--- src/rtl/ser_pkg.sv ---
// Shared constants and state encoding for the ALU bit serializer.
package ser_pkg;

    localparam int WIDTH = 8;
    localparam int SEL_W = 3;

    typedef enum logic [1:0] {
        IDLE   = 2'b00,
        SHIFT  = 2'b01,
        PARITY = 2'b10
    } state_e;

    localparam logic [SEL_W-1:0] LAST_BEAT = 3'd7;

endpackage

--- src/rtl/bit_sel8.sv ---
// Combinational 8:1 bit selector fed by the serializer's select output.
module bit_sel8 (
    input  logic [7:0] word,
    input  logic [2:0] sel,
    output logic       bit_o
);

    assign bit_o = word[sel];

endmodule

--- src/rtl/alu_bit_serializer.sv ---
// Serializes an 8-bit ALU result through an 8:1 bit selector onto a valid/ready stream.
// Define SER_PARITY_EN to append an even-parity beat after the eight data beats.
module alu_bit_serializer
    import ser_pkg::*;
#(
    parameter int WIDTH = ser_pkg::WIDTH,
    parameter int SEL_W = ser_pkg::SEL_W
) (
    input  logic             clk,
    input  logic             rst,
    input  logic             load_valid,
    output logic             load_ready,
    input  logic [WIDTH-1:0] data_in,
    input  logic             msb_first,
    input  logic             ser_ready,
    output logic             ser_valid,
    output logic             ser_out,
    output logic             ser_last,
    output logic [SEL_W-1:0] sel,
    output logic             busy
);

    localparam logic [SEL_W-1:0] SEL_ONE = 1;

    state_e           state_q;
    logic [WIDTH-1:0] word_q;
    logic             dir_q;
    logic [SEL_W-1:0] sel_q;
    logic [SEL_W-1:0] sel_d;
    logic [SEL_W-1:0] cnt_q;
    logic             selBit;

    bit_sel8 u_bit_sel8 (
        .word  (word_q),
        .sel   (sel_q),
        .bit_o (selBit)
    );

    // Modulo-8 step; the wrap after the final beat is never observed in SHIFT.
    assign sel_d = dir_q ? (sel_q - SEL_ONE) : (sel_q + SEL_ONE);

    always_ff @(posedge clk or posedge rst) begin
        if (rst) begin
            state_q <= IDLE;
            word_q  <= '0;
            dir_q   <= 1'b0;
            sel_q   <= '0;
            cnt_q   <= '0;
        end else begin
            case (state_q)
                IDLE: begin
                    if (load_valid) begin
                        word_q  <= data_in;
                        dir_q   <= msb_first;
                        sel_q   <= msb_first ? '1 : '0;
                        cnt_q   <= '0;
                        state_q <= SHIFT;
                    end
                end
                SHIFT: begin
                    if (ser_ready) begin
                        sel_q <= sel_d;
                        cnt_q <= cnt_q + SEL_ONE;
                        if (cnt_q == LAST_BEAT) begin
`ifdef SER_PARITY_EN
                            state_q <= PARITY;
`else
                            state_q <= IDLE;
`endif
                        end
                    end
                end
`ifdef SER_PARITY_EN
                PARITY: begin
                    if (ser_ready) begin
                        state_q <= IDLE;
                    end
                end
`endif
                default: state_q <= IDLE;
            endcase
        end
    end

    // All stream outputs decode registered state only, so no input reaches them combinationally.
    assign load_ready = (state_q == IDLE);
    assign busy       = (state_q != IDLE);
    assign ser_valid  = (state_q != IDLE);
    assign sel        = sel_q;

`ifdef SER_PARITY_EN
    assign ser_out  = ((state_q == SHIFT) && selBit) || ((state_q == PARITY) && (^word_q));
    assign ser_last = (state_q == PARITY);
`else
    assign ser_out  = (state_q == SHIFT) && selBit;
    assign ser_last = (state_q == SHIFT) && (cnt_q == LAST_BEAT);
`endif

endmodule

--- config.mk ---
export PLATFORM = ihp-sg13g2
export DESIGN_NAME = alu_bit_serializer
export DESIGN_NICKNAME = d
export VERILOG_FILES = /design/src/rtl/ser_pkg.sv /design/src/rtl/bit_sel8.sv /design/src/rtl/alu_bit_serializer.sv
export SDC_FILE = /design/constraint.sdc
export NUM_CORES = 1
export LEC_CHECK = 0
export ABC_AREA = 1
export BUFFER_PORTS_ARGS = -buffer_cell sg13g2_buf_2
export CORE_UTILIZATION = 33
export CTS_CLUSTER_SIZE = 7
export DETAILED_ROUTE_END_ITERATION = 10
export GPL_TIMING_DRIVEN = 0
export PLACE_DENSITY = 0.55
export SKIP_LAST_GASP = 1
export SLEW_MARGIN = 40
export SYNTH_ARGS = -nofsm -noshare
export SYNTH_HDL_FRONTEND = slang
export SYNTH_SLANG_ARGS = --single-unit
export TNS_END_PERCENT = 30
--- constraint.sdc ---
create_clock -name clk -period 1.1 [get_ports clk]
set_clock_uncertainty 0.1 [all_clocks]
set_input_delay 0.22 -clock clk [delete_from_list [all_inputs] [get_ports clk]]
set_output_delay 0.22 -clock clk [all_outputs]
set_load 0.005 [all_outputs]
--- ihp-sg13g2_excerpts/config.mk ---
# From ihp-sg13g2/config.mk (excerpt)
# The design's config.mk overrides what is set with ?=.
export DONT_USE_CELLS += \
sg13g2_lgcp_1 \
sg13g2_sighold \
sg13g2_slgcp_1 \
sg13g2_dfrbp_2
export CORE_MARGIN ?= 17.5
export PLACE_DENSITY ?= 0.65
export MIN_ROUTING_LAYER    ?= Metal2
export MAX_ROUTING_LAYER    ?= Metal5
--- ihp-sg13g2_excerpts/tech.lef ---
# From ihp-sg13g2/lef/sg13g2_tech.lef (excerpt)
LAYER Metal1
  TYPE ROUTING ;
  DIRECTION HORIZONTAL ;
  PITCH 0.42 ;
  WIDTH 0.16 ;
END Metal1
LAYER Metal2
  TYPE ROUTING ;
  DIRECTION VERTICAL ;
  PITCH 0.48 ;
  WIDTH 0.20 ;
END Metal2
LAYER Metal3
  TYPE ROUTING ;
  DIRECTION HORIZONTAL ;
  PITCH 0.42 ;
  WIDTH 0.20 ;
END Metal3
LAYER Metal4
  TYPE ROUTING ;
  DIRECTION VERTICAL ;
  PITCH 0.48 ;
  WIDTH 0.20 ;
END Metal4
LAYER Metal5
  TYPE ROUTING ;
  DIRECTION HORIZONTAL ;
  PITCH 0.42 ;
  WIDTH 0.20 ;
END Metal5
# From ihp-sg13g2/lef/sg13g2_stdcell.lef (excerpt)
SITE CoreSite
  CLASS CORE ;
  SIZE 0.48 BY 3.78 ;
END CoreSite
--- ihp-sg13g2_excerpts/setRC.tcl ---
# From ihp-sg13g2/setRC.tcl (excerpt)
# Resistance in kohm and capacitance in pF, per um of wire. Final timing uses extracted values instead.
set_layer_rc -layer Metal2 -resistance 2.53519E-03 -capacitance 1.69121E-04
set_layer_rc -layer Metal3 -resistance 1.54329E-03 -capacitance 1.82832E-04
set_layer_rc -layer Metal4 -resistance 6.31424E-04 -capacitance 1.66454E-04
set_layer_rc -layer Metal5 -resistance 6.84051E-04 -capacitance 8.57431E-05
set_wire_rc -signal -resistance 2.07259E-03 -capacitance 1.73072E-04
set_wire_rc -clock -resistance 2.48603E-03 -capacitance 1.44812E-04
--- ihp-sg13g2_excerpts/cells.lib ---
/* An excerpt, not the whole library; the values are those that the flow read. Cells: for some kinds
   of gate, the type with the most instances after synthesis (run 1). It also covers part of the
   worst setup path after layout (run 1). Some of that path's arcs have their delay table, with only
   the index points near the path's slews and loads. Of an arc's conditions, only those that set its
   delay on the path are kept. Everything else is left out. */
/* ihp-sg13g2/lib/sg13g2_stdcell_typ_1p20V_25C.lib */
library (sg13g2_stdcell_typ_1p20V_25C) {
  delay_model : table_lookup;
  capacitive_load_unit (1,pf);
  leakage_power_unit : "1pW";
  time_unit : "1ns";
  voltage_unit : "1V";
  nom_temperature : 25;
  nom_voltage : 1.2;
  operating_conditions (sg13g2_stdcell_typ_1p20V_25C) {
    process : 1;
    temperature : 25;
    voltage : 1.2;
  }
  lu_table_template (TIMING_DELAY_7x7ds1) {
    variable_1 : input_net_transition;
    variable_2 : total_output_net_capacitance;
  }
  cell (sg13g2_a21oi_1) {
    area : 9.072;
    cell_leakage_power : 114.477;
    pin (Y) {
      direction : "output";
      function : "!((A1*A2)+B1)";
    }
    pin (A1) {
      direction : "input";
      capacitance : 0.00301392;
    }
    pin (A2) {
      direction : "input";
      capacitance : 0.00304949;
    }
    pin (B1) {
      direction : "input";
      capacitance : 0.00287829;
    }
  }
  cell (sg13g2_buf_8) {
    area : 23.5872;
    pin (X) {
      direction : "output";
      function : "A";
      timing () {
        related_pin : "A";
        timing_sense : positive_unate;
        timing_type : combinational;
        cell_fall (TIMING_DELAY_7x7ds1) {
          index_1 ("0.0186, 0.0966, 0.174");
          index_2 ("0.001, 0.1872, 0.312");
          values ( \
            "0.0630408, 0.128584, 0.164302", \
            "0.100198, 0.166951, 0.202729", \
            "0.124937, 0.193854, 0.229647" \
          );
        }
      }
    }
    pin (A) {
      direction : "input";
      capacitance : 0.00856578;
    }
  }
  cell (sg13g2_dfrbpq_1) {
    area : 48.9888;
    cell_leakage_power : 510.516;
    pin (Q) {
      direction : "output";
      function : "IQ";
    }
    pin (CLK) {
      direction : "input";
      capacitance : 0.00276968;
    }
    pin (D) {
      direction : "input";
      capacitance : 0.00141962;
    }
    pin (RESET_B) {
      direction : "input";
      capacitance : 0.00508666;
    }
    ff (IQ,IQN) {
      clear : "RESET_B'";
      clocked_on : "CLK";
      next_state : "D";
    }
  }
  cell (sg13g2_dfrbpq_2) {
    area : 50.8032;
    pin (Q) {
      direction : "output";
      function : "IQ";
      timing () {
        related_pin : "CLK";
        timing_sense : non_unate;
        timing_type : rising_edge;
        cell_fall (TIMING_DELAY_7x7ds1) {
          index_1 ("0.0186, 0.0966, 0.174");
          index_2 ("0.001, 0.0468");
          values ( \
            "0.166796, 0.229169", \
            "0.204373, 0.266674", \
            "0.229688, 0.291984" \
          );
        }
      }
    }
    pin (CLK) {
      direction : "input";
      capacitance : 0.00277906;
    }
    pin (D) {
      direction : "input";
      capacitance : 0.00142328;
    }
    pin (RESET_B) {
      direction : "input";
      capacitance : 0.00513072;
    }
    ff (IQ,IQN) {
      clear : "RESET_B'";
      clocked_on : "CLK";
      next_state : "D";
    }
  }
  cell (sg13g2_inv_1) {
    area : 5.4432;
    cell_leakage_power : 63.0032;
    pin (Y) {
      direction : "output";
      function : "!(A)";
    }
    pin (A) {
      direction : "input";
      capacitance : 0.00286745;
    }
  }
  cell (sg13g2_inv_8) {
    area : 18.144;
    pin (Y) {
      direction : "output";
      function : "!(A)";
      timing () {
        related_pin : "A";
        timing_sense : negative_unate;
        timing_type : combinational;
        cell_rise (TIMING_DELAY_7x7ds1) {
          index_1 ("0.0186, 0.0966");
          index_2 ("0.001, 0.1872");
          values ( \
            "0.0163317, 0.0846279", \
            "0.0300496, 0.127015" \
          );
        }
      }
    }
    pin (A) {
      direction : "input";
      capacitance : 0.0224507;
    }
  }
  cell (sg13g2_nand2_1) {
    area : 7.2576;
    cell_leakage_power : 81.2456;
    pin (Y) {
      direction : "output";
      function : "!(A*B)";
    }
    pin (A) {
      direction : "input";
      capacitance : 0.00288593;
    }
    pin (B) {
      direction : "input";
      capacitance : 0.00297812;
    }
  }
  cell (sg13g2_nor2b_2) {
    area : 12.7008;
    pin (Y) {
      direction : "output";
      function : "!(A+!B_N)";
      timing () {
        related_pin : "B_N";
        timing_sense : positive_unate;
        timing_type : combinational;
        cell_fall (TIMING_DELAY_7x7ds1) {
          index_1 ("0.0186, 0.0966");
          index_2 ("0.001, 0.0468");
          values ( \
            "0.0700496, 0.129777", \
            "0.10684, 0.167617" \
          );
        }
      }
    }
    pin (A) {
      direction : "input";
      capacitance : 0.00567165;
    }
    pin (B_N) {
      direction : "input";
      capacitance : 0.00268047;
    }
  }
  cell (sg13g2_o21ai_1) {
    area : 9.072;
    pin (Y) {
      direction : "output";
      function : "!((A1+A2)*B1)";
      timing () {
        related_pin : "B1";
        timing_sense : negative_unate;
        timing_type : combinational;
        when : "(!A1 * A2)";
        cell_rise (TIMING_DELAY_7x7ds1) {
          index_1 ("0.0186, 0.0966, 0.174");
          index_2 ("0.001, 0.0234");
          values ( \
            "0.0262113, 0.103863", \
            "0.049992, 0.147256", \
            "0.0625123, 0.18345" \
          );
        }
      }
    }
    pin (A1) {
      direction : "input";
      capacitance : 0.00337155;
    }
    pin (A2) {
      direction : "input";
      capacitance : 0.0033406;
    }
    pin (B1) {
      direction : "input";
      capacitance : 0.00320963;
    }
  }
}
The excerpt's cells in the synthesized netlist (run 1)

Cells by type:

| cell type                     | number | area of all instances (µm²) |
|---|---|---|
| dfrbpq_1                      | 16     | 783.8 |
| a21oi_1                       | 14     | 127.0 |
| inv_1                         | 14     | 76.2 |
| nand2_1                       | 11     | 79.8 |
| o21ai_1                       | 5      | 45.4 |
| types not in the excerpt (13) | 32     | 312.0 |
| total                         | 92     | 1,424.3 |

Cell delays on the worst setup path of the routed design (run 1)

With extracted wires. A load is pins plus wire; the timer also models wire resistance, so a delay can differ from the table's value at that load.

Path kind: register to output
Clock arrival at the launching flip-flop: 0.1860 ns

Arc by arc:

| cell type | arc      | edges        | input wire delay (ns) | slew at the input (ns) | load (pF) | cell delay (ns) | arrival at the output (ns) |
|---|---|---|---|---|---|---|---|
| dfrbpq_2  | CLK to Q | rise to fall | 0.0000                | 0.0482                 | 0.0133    | 0.1978          | 0.3837 |
| buf_8     | A to X   | fall to fall | 0.0002                | 0.0336                 | 0.0537    | 0.0885          | 0.4724 |
| inv_8     | A to Y   | fall to rise | 0.0006                | 0.0347                 | 0.0218    | 0.0274          | 0.5004 |
| a21oi_2   | A1 to Y  | rise to fall | 0.0001                | 0.0211                 | 0.0038    | 0.0429          | 0.5435 |
| o21ai_1   | B1 to Y  | fall to rise | 0.0000                | 0.0367                 | 0.0043    | 0.0440          | 0.5875 |
| nand3_1   | B to Y   | rise to fall | 0.0000                | 0.0791                 | 0.0040    | 0.0922          | 0.6796 |
| nor2b_2   | B_N to Y | fall to fall | 0.0000                | 0.0654                 | 0.0051    | 0.0976          | 0.7772 |
| buf_2     | A to X   | fall to fall | 0.0001                | 0.0268                 | 0.0080    | 0.0743          | 0.8516 |

Arrival: 0.8517 ns
Required time: 0.7800 ns
Setup slack: -0.0717 ns

==> results of run 1 <==
[layout make-up]
cell class | count | area (µm²)
multi-input combinational | 59 | 557
clock buffer | 5 | 45.4
timing repair buffer | 40 | 359
sequential | 16 | 789
fill | 280 | 2330
inverter | 15 | 99.8
buffer | 2 | 14.5
[worst min-delay path by stage]
stage / to / cells past startpoint
2_1_floorplan: cnt_q[1]$_DFFE_PP0P_ / 2
3_3_place_gp: word_q[7]$_DFFE_PP0P_ / 2
3_5_place_dp: cnt_q[1]$_DFFE_PP0P_ / 2
4_1_cts: cnt_q[1]$_DFFE_PP0P_ / 2
5_1_grt: cnt_q[1]$_DFFE_PP0P_ / 2
6_report: cnt_q[1]$_DFFE_PP0P_ / 2
[power groups by stage]
stage | logic [mW] | registers (mW) | clock network, mW
after floorplan | 0.444 | 1.29 | 0
after global placement | 0.648 | 1.33 | 0
after detailed placement | 0.706 | 1.31 | 0
after CTS | 0.864 | 1.30 | 0.223
after global routing | 1.08 | 1.32 | 0.247
final | 0.942 | 1.30 | 0.220
[through the flow]
step                cells  area (µm²)  TNS [ns]  setup slack, ns  power, mW
CTS                   130        1810   -0.0705          -0.0705       2.39
global route          137        1870    -0.198           -0.155       2.64
global placement      112        1610         0          0.00124       1.98
detailed placement    117        1640     -1.61           -0.194       2.02
floorplan              92        1420         0            0.179       1.73
finish                137        1870   -0.0717          -0.0717       2.46
[cells in the mapped netlist (all sizes together) (2+ instances only)]
cell	number	share of area, %
nor2	10	5.1
nand2	12	6.4
mux2	3	3.8
o21ai	5	3.2
a21oi	14	8.9
inv	15	6.1
buf	2	1.0
dfrbpq	16	55
nand3	8	5.1
[critical path, stage by stage (launching register included)]
cell	delay [ns]
dfrbpq_2	0.20
buf_8	0.09
inv_8	0.03
a21oi_2	0.04
o21ai_1	0.04
nand3_1	0.09
nor2b_2	0.10
buf_2	0.07
[repair_timing]
action | in CTS | in global routing
setup endpoints to repair | 13 | 12
pin swaps | 0 | 2
setup buffers | 8 | 7
resized for setup | 15 | 2
endpoints found under the hold margin | 0 | 0
[cell families after synthesis]
kind of cell / Yosys count
xor gates and xnor gates: 1
buffers and inverters: 17
DFF: 16
muxes: 3
and+or+nand+nor: 34
AOI/OAI and AO/OA: 21
[sequential cells by signal (all words and copies together), names as in the netlist]
register,flops
word_q,8
cnt_q,3
sel,3
dir_q,1
state_q,1
[routing by layer]
metal | GRT usage (%) | vias up | wire length, µm
Metal2 | 11.4 | 332 | 1590
Metal4 | 0 | 0 | 17
Metal1 | - | 407 | -
Metal3 | 7.85 | 8 | 1490
Metal5 | 0 | - | 0
==> results.toml, run 1 <==
[yosys]
synthSimpleGateAreaFrac_pct = 19.1
yosysSeqAreaShare_pct = 55.0
synth_seq_cells = 16
ys.flop_type = "dfrbpq_1"
synth_xor_area_share_pct = 1.02
syn_avg_cell_area_um2 = 15.5
syn_inst = 92
synth_area_um2 = 1420
ys_types = 18
synth-compound-area-share_pct = 13.9
yosys_warnings = 1
syn-num-nets = 105
muxShareOfSynthArea_pct = 3.82
synth_comb_area_leader = "simple AND/OR/NAND/NOR gates"

[cts]
cts_hold_buf = 0
clk_latency_ns = 0.19
numCtsBuffers = 5
cts_root_buffer = "buf_2"
clkTransAtPathRegs_ns = 0.05
cts_tree = "built"
clock-sinks = 16
clk_path_buf_depth = 2
ctsHtreeMaxLevel = 2

[worst_setup_path]
crit_type = "flip-flop to output pin"
startpoint = "sel[2]$_DFFE_PP0P_"
rrSetupSlack_ns = 0.08
crit_arrival_ns = 0.85
r2r-start = "state_q[0]$_DFFE_PP0P_"
r2r-end = "cnt_q[1]$_DFFE_PP0P_"
crit_end = "ser_out"
path_max_fanout = 7
r2r_cells = 6
cp-end-kind = "output pin"
worstPathRequired_ns = 0.78
startpoint_type = "flip-flop"

[routing]
dr.pass1.iters = 3
drtIter0Drc = 43
drc = 0
wl_per_cell_um = 22.6
vias = 747
via_per_inst = 5.45
wirelength_mm = 3.09
final_antenna_net_count = 0

[power_and_ir_drop]
pwr-share-clk_pct = 9.0
leakagePower_nw = 152
powerDensity_nw_per_um2 = 1320
ir_worst_vdd_mv = 8.14
combPwrFrac_pct = 38.3
power.share.switching_pct = 29.8
p_seq_share_pct = 52.7
power_switching_mw = 0.732
p_int_mw = 1.72

[placement]
hpwl_mm = 2.13
routabilityCongestion = 0.490
port_buffers = 20

[floorplan]
die_w_um = 101
io_pins = 21
die_area_um2 = 10100
initial_core_util_pct = 34.0
tap_cells = 0
die_y_um = 101
core_area_um2 = 4190
row_count = 17

[cells_and_area]
final_common_cell = "buf_2"
final_core_util_pct = 44.5
area_growth_pct = 31.0
diodes = 0
final_cell_mix = "buf_2 (26), buf_1 (18), inv_1 (13), dfrbpq_1 (13), a21oi_1 (12)"
final_nets = 152
drive_gt1_share_pct = 28.5

[timing]
drv_slew = 0
layout_min_cycle_time_ns = 1.17
rsz0062_at_grt = "true"
finalSetupViolations = 1
fin_crit_sh_pct = 107
drv_fanout = 0
slew_headroom_pct = 89.7
holdWs_ns = 0.0938
hold_violations = 0
worstMarginPinSlew_ns = 0.259
finalWorstSetupSlack_ns = -0.0717
fmaxAchievable_mhz = 853

[grt]
grt_pass1_wl_mm = 4.88
grt_pass1_vias = 803
grt-ovfl-total = 0
grt_antenna_before_repair = 0
grt_start_max_net_pins = 9
grt_use_total_pct = 4.71

[job]
drv_cap = 0

[run_status]
violations = "setup timing"
status = "finished with violations"

[hold_path]
min-delay-start = "load_valid"
hold_class = "input port to flip-flop"
Power figures use the tool's default switching activity.
==> inputs of run 2 (changes only) <==
- GPL_ROUTABILITY_DRIVEN: not set -> 0
- PLACE_DENSITY: 0.55 -> not set
- PLACE_DENSITY_LB_ADDON: not set -> 0.2
==> run 2 against run 1 <==
The flow still finishes with violations (setup timing). Sequential power hardly changed. Flip-flop and latch count stayed put. Design area is 4.0% lower.
==> results.toml, run 2 (synthesis gave the netlist of run 1 again) <==
[placement]
port_buffers = 20
hpwl_mm = 2.25
place_ws_ns = -0.208

[worst_setup_path]
path_max_fanout = 7
crit_arrival_ns = 0.84
r2r-start = "state_q[0]$_DFFE_PP0P_"
cp-end-kind = "output pin"
rrSetupSlack_ns = 0.07
startpoint_type = "flip-flop"
crit_type = "flip-flop to output pin"
worstPathRequired_ns = 0.78
startpoint = "sel[2]$_DFFE_PP0P_"
r2r-end = "sel[1]$_DFFE_PP0P_"
r2r_cells = 6

[hold_path]
hold_end = "cnt_q[1]$_DFFE_PP0P_"
min-delay-start = "load_valid"
hold_depth = 2
hold_class = "input port to flip-flop"

[routing]
via_per_inst = 5.66
drc = 0
vias = 719
wl_per_cell_um = 23.8
dr.pass1.iters = 4
wirelength_mm = 3.02
drtIter0Drc = 31
final_antenna_net_count = 0

[power_and_ir_drop]
powerDensity_nw_per_um2 = 1330
leakagePower_nw = 157
ir_worst_vdd_mv = 9.22

[cts]
numCtsBuffers = 5
clock-sinks = 16
clkTransAtPathRegs_ns = 0.05
cts_root_buffer = "buf_2"
cts_tree = "built"
clk_path_buf_depth = 2
ctsHtreeMaxLevel = 2
cts_hold_buf = 0
clk_latency_ns = 0.19

[job]
drv_cap = 0

[grt]
grt_pass1_wl_mm = 4.98
grt-ovfl-total = 0
grt_antenna_before_repair = 0
grt_pass1_vias = 777
grt_start_max_net_pins = 9
grt_use_total_pct = 4.88

[timing]
rsz0062_at_grt = "true"
layout_min_cycle_time_ns = 1.16
drv_fanout = 0
finalWorstSetupSlack_ns = -0.0553
holdWs_ns = 0.0958
finalSetupViolations = 1
worstMarginPinSlew_ns = 0.243
fmaxAchievable_mhz = 866
drv_slew = 0
slew_headroom_pct = 90.3
hold_violations = 0
fin_crit_sh_pct = 105

[run_status]
status = "finished with violations"
violations = "setup timing"

[floorplan]
initial_core_util_pct = 34.0
die_w_um = 101
core_area_um2 = 4190
io_pins = 21
tap_cells = 0
die_area_um2 = 10100
die_y_um = 101
row_count = 17

[cells_and_area]
area_growth_pct = 25.7
regMostFlops = "word_q"
diodes = 0
final_nets = 142
multi_input_area_um2 = 559
register_area_um2 = 789
final_common_cell = "buf_2"
final_cell_mix = "buf_2 (27), dfrbpq_1 (13), inv_1 (12)"
final_core_util_pct = 42.7
largest_reg_flops = 8
num-fill-cells = 274
drive_gt1_share_pct = 31.5
run 2: worst max path at each step:
stage / end / slack (ns)
after global routing: ser_out / -0.20
after CTS: ser_out / -0.07
after detailed placement: word_q[3]$_DFFE_PP0P_ / -0.21
after global placement: sel[1]$_DFFE_PP0P_ / 0.009
after floorplan: sel[1]$_DFFE_PP0P_ / 0.18
final: ser_out / -0.06
run 2: stage by stage:
step           TNS [ns]  instances  power (mW)  instance area, µm²
3_3_place_gp          0        112        1.97                1610
4_1_cts         -0.0677        127        2.38                1790
2_1_floorplan         0         92        1.73                1420
5_1_grt          -0.246        127        2.56                1790
6_report        -0.0553        127        2.38                1790
3_5_place_dp      -1.88        117        2.02                1640
run 2: area by class of cell:
class	instances	area share [%]
multi-input cells	59	31.2
plain buffers	2	0.811
flip-flops and latches	16	44.1
inverters	15	5.67
repair buffers	30	15.7
clock buffers	5	2.53
run 2: layer usage:
layer,GRT usage (%),routed length [µm]
Metal2,12.5,1500
Metal3,7.47,1390
Metal4,0.199,133
Metal5,0,0
run 2: report_power, final:
part           internal, mW  switching [mW]
logic                 0.403           0.457
clock network        0.0898           0.128
registers              1.17           0.129
total                  1.66           0.714
run 2: critical path: stages (launching register included):
cell	delay (ns)
dfrbpq_2	0.20
buf_8	0.09
inv_8	0.03
nand2_2	0.03
nand3_1	0.06
nand3_1	0.05
nand2_1	0.05
nor2b_1	0.06
buf_2	0.08
run 2: timing repair:
item                       in CTS  in global routing
setup buffers                   5                  0
pin swaps                       1                  0
gates resized for setup        17                  0
hold endpoints to repair        0                  0
setup endpoints to repair      14                  5
